==> config.mk <==
export PLATFORM = asap7
export DESIGN_NAME = speed_stepper
export DESIGN_NICKNAME = d
export VERILOG_FILES = /design/src/rtl/speed_pkg.sv /design/src/rtl/step_divider.sv /design/src/rtl/speed_stepper.sv
export SDC_FILE = /design/constraint.sdc
export NUM_CORES = 1
export LEC_CHECK = 0
export ABC_AREA = 1
export BUFFER_PORTS_ARGS = -buffer_cell BUFx2_ASAP7_75t_R
export CORE_AREA = 1 1 12.2 9.6
export CORNER = BC
export CTS_CLUSTER_DIAMETER = 15
export DETAILED_ROUTE_END_ITERATION = 7
export DIE_AREA = 0 0 13.2 10.6
export PLACE_DENSITY = 0.84
export SLEW_MARGIN = 5
export SYNTH_ARGS = -nofsm -noshare
export SYNTH_HDL_FRONTEND = slang
export SYNTH_HIERARCHICAL = 1
export SYNTH_MINIMUM_KEEP_SIZE = 0
export SYNTH_SLANG_ARGS = --single-unit
==> constraint.sdc <==
# times in ps, capacitances in fF
create_clock -name clk -period 870 [get_ports clk]
set_input_delay 174 -clock clk [delete_from_list [all_inputs] [get_ports clk]]
set_output_delay 174 -clock clk [all_outputs]
set_load 1 [all_outputs]
==> src/rtl/speed_pkg.sv <==
// speed_pkg
//   Shared status encodings for the speed/pause interface between the button
//   control FSM (producer) and speed_stepper (consumer).
//   Codes: ST_LOW=0, ST_MID=1, ST_HIGH=2, ST_PAUSE=3.
package speed_pkg;

  typedef enum logic [1:0] {
    ST_LOW   = 2'd0,
    ST_MID   = 2'd1,
    ST_HIGH  = 2'd2,
    ST_PAUSE = 2'd3
  } status_t;

  // Status value the stepper comes out of reset with.
  localparam status_t ST_RESET = ST_MID;

endpackage

==> src/rtl/step_divider.sv <==
// step_divider
//   Step period divider. Holds the cycle counter, selects the step period
//   from the registered status and flags the terminal cycle of each step.
// Ports
//   clk     in  1      system clock, rising edge
//   rst     in  1      synchronous reset, active-high (cnt <= 0)
//   run     in  1      count enable; low freezes cnt (pause)
//   status  in  2      registered speed code selecting the period
//   term    out 1      high during the last cycle of a step (combinational)
module step_divider
  import speed_pkg::*;
#(
  parameter int DIV_LOW  = 50_000_000,
  parameter int DIV_MID  = 25_000_000,
  parameter int DIV_HIGH = 12_500_000,
  parameter int CNT_W    = 27
) (
  input  logic             clk,
  input  logic             rst,
  input  logic             run,
  input  status_t          status,
  output logic             term
);

  logic [CNT_W-1:0] cnt;
  logic [CNT_W-1:0] period_m1;

  // Terminal count for the current speed. The pause code never reaches the
  // compare because run is low then; it simply shares the low-speed value.
  always_comb begin
    period_m1 = CNT_W'(DIV_LOW - 1);
    case (status)
      ST_LOW:  period_m1 = CNT_W'(DIV_LOW - 1);
      ST_MID:  period_m1 = CNT_W'(DIV_MID - 1);
      ST_HIGH: period_m1 = CNT_W'(DIV_HIGH - 1);
      default: period_m1 = CNT_W'(DIV_LOW - 1);
    endcase
  end

  // ">=" rather than "==": after a speed-up leaves cnt beyond the new
  // terminal count, the step fires immediately instead of waiting for wrap.
  assign term = run && (cnt >= period_m1);

  // Counter is never cleared by a speed change, only by a step or reset,
  // so slow-downs stretch the current step and pauses keep partial progress.
  always_ff @(posedge clk) begin
    if (rst) begin
      cnt <= '0;
    end else if (run) begin
      if (term) cnt <= '0;
      else      cnt <= cnt + 1'b1;
    end
  end

endmodule

==> src/rtl/speed_stepper.sv <==
// speed_stepper
//   Turns the 2-bit speed/pause status into a timed step stream. Each step
//   pulses step_tick for one cycle, rotates a one-hot LED pattern and
//   advances a 16-bit step counter.
// Ports
//   clk         in  1      system clock, rising edge
//   rst         in  1      synchronous reset, active-high
//   status      in  2      0 low, 1 mid, 2 high, 3 pause
//   dir         in  1      0 rotate toward MSB, 1 rotate toward LSB
//   step_tick   out 1      one-cycle pulse per step
//   led         out LED_N  one-hot position
//   step_count  out 16     steps taken, wraps modulo 2**16
//   paused      out 1      high while registered status is pause
module speed_stepper
  import speed_pkg::*;
#(
  parameter int DIV_LOW  = 50_000_000,
  parameter int DIV_MID  = 25_000_000,
  parameter int DIV_HIGH = 12_500_000,
  parameter int CNT_W    = 27,
  parameter int LED_N    = 8
) (
  input  logic             clk,
  input  logic             rst,
  input  logic [1:0]       status,
  input  logic             dir,
  output logic             step_tick,
  output logic [LED_N-1:0] led,
  output logic [15:0]      step_count,
  output logic             paused
);

  status_t status_q;
  logic    run;
  logic    term;

  assign run = (status_q != ST_PAUSE);

  // One register stage on the incoming status; paused follows it by one
  // more edge since it is derived from the registered copy.
  always_ff @(posedge clk) begin
    if (rst) begin
      status_q <= ST_RESET;
      paused   <= 1'b0;
    end else begin
      status_q <= status_t'(status);
      paused   <= (status_q == ST_PAUSE);
    end
  end

  step_divider #(
    .DIV_LOW  (DIV_LOW),
    .DIV_MID  (DIV_MID),
    .DIV_HIGH (DIV_HIGH),
    .CNT_W    (CNT_W)
  ) u_div (
    .clk    (clk),
    .rst    (rst),
    .run    (run),
    .status (status_q),
    .term   (term)
  );

  // Step outputs all update on the edge that ends the terminal cycle, so
  // step_tick is high exactly while led/step_count show the new step.
  // dir is only looked at here, which makes a change take effect at the
  // next step. Rotation of a one-hot value keeps it one-hot.
  always_ff @(posedge clk) begin
    if (rst) begin
      step_tick  <= 1'b0;
      led        <= LED_N'(1);
      step_count <= '0;
    end else begin
      step_tick <= term;
      if (term) begin
        if (dir) led <= {led[0], led[LED_N-1:1]};
        else     led <= {led[LED_N-2:0], led[LED_N-1]};
        step_count <= step_count + 16'd1;
      end
    end
  end

endmodule

==> results_dict.tcl, run 1 <==
set metrics [dict create \
    worstSetupStartpointType "flip-flop" \
    wl_um 740 \
    cts_tree "built" \
    top_usage_layer "M2" \
    postCtsHoldBufs 0 \
    gp_congestion 0.530 \
    path_cells "INVx1 > XNOR2x1 > NOR2x1 > OAI21x1 > INVx1 > AOI21x1 > AOI21x1 > OAI21x1 > INVx1 > INVx3 > NOR2x2 > NAND2x1 > INVx1 > NAND3x1 > OAI21x1 > NOR2x2" \
    mappedNetlistNets 405 \
    cp.required_ps 908 \
    async_flop_share_pct 0 \
    tns_ps 0 \
    synth-adder-area-share_pct 0 \
    fin_crit_sh_pct 43.6 \
    post-place-cells 477 \
    fillers 452 \
    synth-xor-area-share_pct 5.51 \
    clock.fmax_mhz 2630 \
    clock_skew_ps 4.05 \
    hold_viol 0 \
    holdPathStages 1 \
    std_cell_rows 31 \
    drt_iter0_markers 44 \
    crit_path_max_fanout 14 \
    max_slew.worst_pin.slew_ps 188 \
    relSlewSlack_pct 41.4 \
    cts_buffer_depth 2 \
    fin_crit_ps 380 \
    grt_max_degree 27 \
    grt_usage_pct 6.91 \
    synth_area_sq_um 50.3 \
    hold_class "flip-flop to flip-flop" \
    timing.rr.end "step_count[12]$_SDFFE_PP0P_" \
    crit_arrival_ps 418 \
    antenna_cells 0 \
    dp_hpwl_um 568 \
    grt_overflow 0 \
    leakagePower_nw 31.9 \
    rr_worst_depth 16 \
    pin_count 31 \
    drt-wirelength-per-cell_um 1.53 \
    yosys.cell_types.count 36 \
    drt-m2-wl_um 314 \
    crit_start "status_q[0]$_SDFF_PP1_" \
    pre_cts_slack_ps 494 \
    ant_nets 0 \
    fin_area_sq_um 53.5 \
    yosysWarnings 33 \
    m4_length_um 66 \
    status "finished, final reports clean" \
    start_util_pct 54.0 \
    grt_pass1_wl_mm 1.29 \
    viasPerCell 6.40 \
    clk_pin_slew_ps 26 \
    r2r-start "status_q[0]$_SDFF_PP1_" \
    criticalPathCategory "flip-flop to flip-flop" \
    rsz0062_at_grt "no" \
    synth_area_per_cell_sq_um 0.126 \
    power_density_mw_per_mm2 3100 \
    utilization_pct 57.5 \
    fin_cells 485 \
    core_area_sq_um 93.1 \
    use_m3_pct 13.3 \
    maxCapViolations 0 \
    setup_slack_ps 490 \
    drv_slew 0 \
    port_buffers 30 \
    drive_gt1_share_pct 27.7 \
    cts-resized-gates 0 \
    r2r_slack_ps 490 \
    dpl_cell_area_sq_um 52.4 \
    grt_pass1_vias 3001 \
    cts-root-buf "BUFx4" \
    firstDrtPassIters 2 \
    critical-path-max-stage-delay_ps 46 \
    htree_levels 2 \
    crit_top_cell "INVx1" \
    drc_errors 0 \
    die_w_um 13.2 \
    synth-simple-area-share_pct 36.6 \
    synth-seq-cells 55 \
    syn2layout_area_growth_pct 6.44 \
    insertion_delay_ps 47 \
    setup_viol 0 \
    synth_compound_area_share_pct 16.4 \
    ir_worst_vdd_v 0.00150 \
    die_h_um 10.6 \
    cts_setup_buffers 0 \
    seq_area_frac_synth_pct 31.9 \
    nNetsFinal 427 \
    synth_cells 400 \
    cts_sinks 55 \
    cts_buffers 5 \
    wl_m3_um 345 \
    critPathCapture "step_count[12]$_SDFFE_PP0P_" \
    synth_comb_area_leader "simple AND/OR/NAND/NOR gates" \
    use_m2_pct 16.0 \
    worst_path_max_delay_cell "INVx1" \
    ys.flop_type "DFFHQNx1" \
    dieArea_sq_um 140 \
    m4_usage_pct 2.86 \
    vias 3103 \
    end_kind "flip-flop" \
]
synthesized netlist by cell type (4+ instances only):
cell type  number  area share [%]
AND2x2          9             1.6
AND3x1         18             3.1
AO21x1         15             2.6
AOI21x1        10             2.3
AOI221x1        7             2.8
BUFx2           8             1.2
DFFHQNx1       55              32
INVx1          59             5.1
NAND2x1        50             8.7
NAND2x2         6             1.7
NAND3x1         6             1.9
NOR2x1         53             9.2
NOR2x2         27             7.8
NOR3x1          4             1.3
OA21x2         15             3.0
OAI21x1        18             4.2
XOR2x2         12             3.8
layer usage:
layer,vias to the layer above,part of all wire [%]
M1,1285,-
M4,19,8.9
M7,-,0
M2,1664,42
M6,0,0
M5,0,2.0
M3,135,47
critical path, delay by kind of cell (launching register included):
kind            cells  cell delay (ps)
buf+inv             5              143
simple gates        5               74
compound gates      5               68
flops               1               38
xor+xnor            1               40
worst min path at each step:
stage | slack, ps | to | from
floorplan | 40 | led[7]$_SDFFE_PP0P_ | led[7]$_SDFFE_PP0P_
global placement | 41 | step_count[14]$_SDFFE_PP0P_ | step_count[14]$_SDFFE_PP0P_
detailed placement | 41 | step_count[14]$_SDFFE_PP0P_ | step_count[14]$_SDFFE_PP0P_
CTS | 42 | step_count[14]$_SDFFE_PP0P_ | step_count[14]$_SDFFE_PP0P_
global route | 44 | step_count[14]$_SDFFE_PP0P_ | step_count[14]$_SDFFE_PP0P_
finish | 42 | step_count[14]$_SDFFE_PP0P_ | step_count[14]$_SDFFE_PP0P_
power by group:
part | switching [W] | internal, W | leakage, nW
logic | 0.00000941 | 0.00000458 | 22.2
clock network | 0.0000378 | 0.0000181 | 0.708
registers | 0.000000639 | 0.0000955 | 8.99
total | 0.0000479 | 0.000118 | 31.9
stage by stage:
step	total power, W	hold slack, ps
after floorplan	0.000115	39.6
after global routing	0.000169	44.3
after detailed placement	0.000114	41.1
after global placement	0.000114	40.7
after CTS	0.000166	41.9
final	0.000166	41.6
logic make-up after synthesis:
| group | Yosys count |
|---|---|
| and+or+nand+nor | 179 |
| buffers and inverters | 79 |
| AOI/OAI and AO/OA | 70 |
| DFF | 55 |
| xor gates and xnor gates | 17 |
cells in the final DEF, fill, tap and decap left out, types with 2 or more instances in the layout:
cell,synthesis,layout
AO22x1,2,2
NAND3x1,6,6
INVx4,2,2
INVx2,2,2
NAND2x2,6,6
BUFx4,0,5
DFFHQNx1,55,55
NOR2x2,27,27
AOI221x1,7,7
NOR2x1,53,53
OR2x2,2,2
AND3x1,18,18
XOR2x2,12,12
NAND2x1,50,50
AO21x1,15,15
XNOR2x2,2,2
OAI21x1,18,18
INVx1,59,59
OA21x2,15,15
NOR3x1,4,4
BUFx2,8,30
AND2x2,9,9
XOR2x1,2,2
AOI21x1,10,10
layout make-up:
class	count	area, sq um	area share, %
multi-input combinational	266	29.4	55.0
clock inverter	3	0.598	1.12
clock buffer	5	0.510	0.953
tap	62	1.81	3.38
sequential	55	16.0	30.0
inverter	64	2.95	5.50
timing repair buffer	30	2.19	4.09
registers in the layout, indices dropped and copies added (netlist names):
| name | cells |
|---|---|
| led | 8 |
| paused | 1 |
| status_q | 2 |
| step_count | 16 |
| step_tick | 1 |
| u_div/cnt | 27 |
Power figures use the tool's default switching activity.
==> run 2: changes to the inputs <==
==> constraint.sdc (replaced) <==
# times in ps, capacitances in fF
create_clock -name clk -period 390 [get_ports clk]
set_input_delay 78 -clock clk [delete_from_list [all_inputs] [get_ports clk]]
set_output_delay 78 -clock clk [all_outputs]
set_load 1 [all_outputs]
==> run 2 against run 1 <==
Sequential power up 120%. Sequential share of layout area down 0.17 points. Via count down 0.84%. First-iteration DRC count down 2.3%. Routed wire length down 0.95%. Register-to-register slack worse by 440 ps. Final cell count up 0.82%. Clock-buffer cell count up 1. Maximum frequency up 13%. Setup slack worse by 440 ps. Sequential cell count unchanged.
==> results_dict.tcl, run 2 (same netlist as run 1, synthesis figures left out) <==
set metrics [dict create \
    status "finished, final reports clean" \
    dpl_cell_area_sq_um 52.8 \
    postCtsHoldBufs 0 \
    worst_path_max_delay_cell "INVx1" \
    cts-resized-gates 0 \
    cts_tree "built" \
    start_util_pct 54.0 \
    cts_sinks 55 \
    cts_setup_buffers 0 \
    gp_congestion 0.538 \
    dp_hpwl_um 560 \
    r2r-start "status_q[0]$_SDFF_PP1_" \
    antenna_cells 0 \
    grt_overflow 0 \
    crit_buf_inv 4 \
    clk_pin_slew_ps 25 \
    fin_crit_ps 337 \
    power.internal_w 0.000266 \
    firstDrtPassIters 4 \
    port_buffers 30 \
    nNetsFinal 431 \
    ant_nets 0 \
    final_cell_mix "INVx1, DFFHQNx1, NOR2x1, NAND2x1, BUFx2" \
    seq_area_sq_um 16.0 \
    drt-m2-wl_um 312 \
    insertion_delay_ps 47 \
    reg_top3 "u_div/cnt: 27 flops, step_count: 16 flops, led: 8 flops" \
    die_w_um 13.2 \
    cp.required_ps 428 \
    hold_class "flip-flop to flip-flop" \
    fin_area_sq_um 53.8 \
    maxCapViolations 0 \
    crit_top_cell "OAI21x1" \
    post-place-cells 481 \
    m4_length_um 58 \
    largest-register "u_div/cnt" \
    wl_m3_um 349 \
    drv_slew 0 \
    crit_arrival_ps 375 \
    clock_skew_ps 4.56 \
    vias 3077 \
    multi_input_comb_area_sq_um 29.4 \
    switchingPower_w 0.0000998 \
    relSlewSlack_pct 67.5 \
    wl_um 733 \
    pre_cts_slack_ps 54.6 \
    ir_worst_vdd_v 0.00318 \
    largest_reg_flops 27 \
    grt_usage_pct 6.85 \
    path_delay_family "simple AND/OR/NAND/NOR gates" \
    mostFrequentLayoutCell "INVx1" \
    fin_crit_sh_pct 86.4 \
    min_from "step_count[14]$_SDFFE_PP0P_" \
    viasPerCell 6.29 \
    grt_max_degree 20 \
    fillers 456 \
    worstSetupStartpointType "flip-flop" \
    htree_levels 2 \
    clock.fmax_mhz 2970 \
    core_area_sq_um 93.1 \
    p_sw_share_pct 27.3 \
    path_cells "INVx1 > XNOR2x1 > NOR2x1 > OAI21x1 > NOR2x2 > NAND2x1 > OAI21x1 > OAI21x1 > INVx1 > INVx3 > NOR2x2 > NAND2x1 > INVx1 > NAND3x1 > OAI21x1 > NOR2x2" \
    power_frac_clock_pct 32.7 \
    fin_cells 489 \
    criticalPathCategory "flip-flop to flip-flop" \
    drive_gt1_share_pct 28.3 \
    pin_count 31 \
    crit_path_max_fanout 14 \
    syn2layout_area_growth_pct 7.05 \
    tns_ps 0 \
    die_h_um 10.6 \
    setup_viol 0 \
    cts-root-buf "BUFx4" \
    pwr-share-seq_pct 58.5 \
    grt_pass1_wl_mm 1.28 \
    drt_iter0_markers 43 \
    std_cell_rows 31 \
    end_kind "flip-flop" \
    pwr-share-comb_pct 8.7 \
    dieArea_sq_um 140 \
    drt-wirelength-per-cell_um 1.50 \
    max_slew.worst_pin.slew_ps 104 \
    hold_viol 0 \
    rsz0062_at_grt "no" \
    critical-path-max-stage-delay_ps 47 \
    drc_errors 0 \
    leakagePower_nw 32.2 \
    setup_slack_ps 53.2 \
    crit_start "status_q[0]$_SDFF_PP1_" \
    cts_buffers 5 \
    power_density_mw_per_mm2 6800 \
    cts_buffer_depth 2 \
    grt_pass1_vias 3005 \
]
## run 2: cell count changes in the layout (fill, tap and decap cells not counted), sizes merged
cell and change:
INV -1, BUF +5
## run 2: layer usage
layer  up-vias  GRT usage, %  part of all wire, %
M1        1292             -                    -
M2        1650          15.7                   43
M3         111          13.6                   48
M4          24          2.52                  7.9
M5           0          1.40                  1.9
M6           0             0                    0
M7           -             0                    0
## run 2: layout make-up
class / instances / share of cell area (%)
multi-input combinational: 266 / 54.7
sequential: 55 / 29.8
inverter: 64 / 5.47
timing repair buffer: 34 / 4.71
tap: 62 / 3.36
clock buffer: 6 / 1.16
clock inverter: 2 / 0.813
## run 2: path summary, 6_finish.rpt
check | to | slack [ps] | cells past startpoint
max | step_count[12]$_SDFFE_PP0P_ | 53 | 16
max reg2reg | step_count[12]$_SDFFE_PP0P_ | 53 | 16
min | step_count[14]$_SDFFE_PP0P_ | 42 | 1
min reg2reg | step_count[14]$_SDFFE_PP0P_ | 42 | 1
## run 2: power groups by stage
| stage | sequential [W] | clock (W) | combinational [W] |
|---|---|---|---|
| floorplan | 0.000223 | 0 | 0.0000325 |
| global placement | 0.000223 | 0 | 0.0000316 |
| detailed placement | 0.000223 | 0 | 0.0000320 |
| CTS | 0.000214 | 0.000121 | 0.0000321 |
| finish | 0.000214 | 0.000120 | 0.0000320 |
| global route | 0.000215 | 0.000126 | 0.0000333 |
## run 2: worst register-to-register path, stage by stage, from the launching register on
cell,delay [ps]
DFFHQNx1,37
INVx1,47
XNOR2x1,42
NOR2x1,17
OAI21x1,19
NOR2x2,12
NAND2x1,11
OAI21x1,9
OAI21x1,15
INVx1,15
INVx3,22
NOR2x2,16
NAND2x1,15
INVx1,12
NAND3x1,19
OAI21x1,13
NOR2x2,9
## run 2: metrics by stage
step | hold slack (ps) | total power, W | utilization [%]
global placement | 40.7 | 0.000255 | 56.7
finish | 41.5 | 0.000366 | 57.8
floorplan | 39.6 | 0.000255 | -
CTS | 42.0 | 0.000367 | 57.8
global route | 41.8 | 0.000374 | 57.8
detailed placement | 41.2 | 0.000255 | 56.7
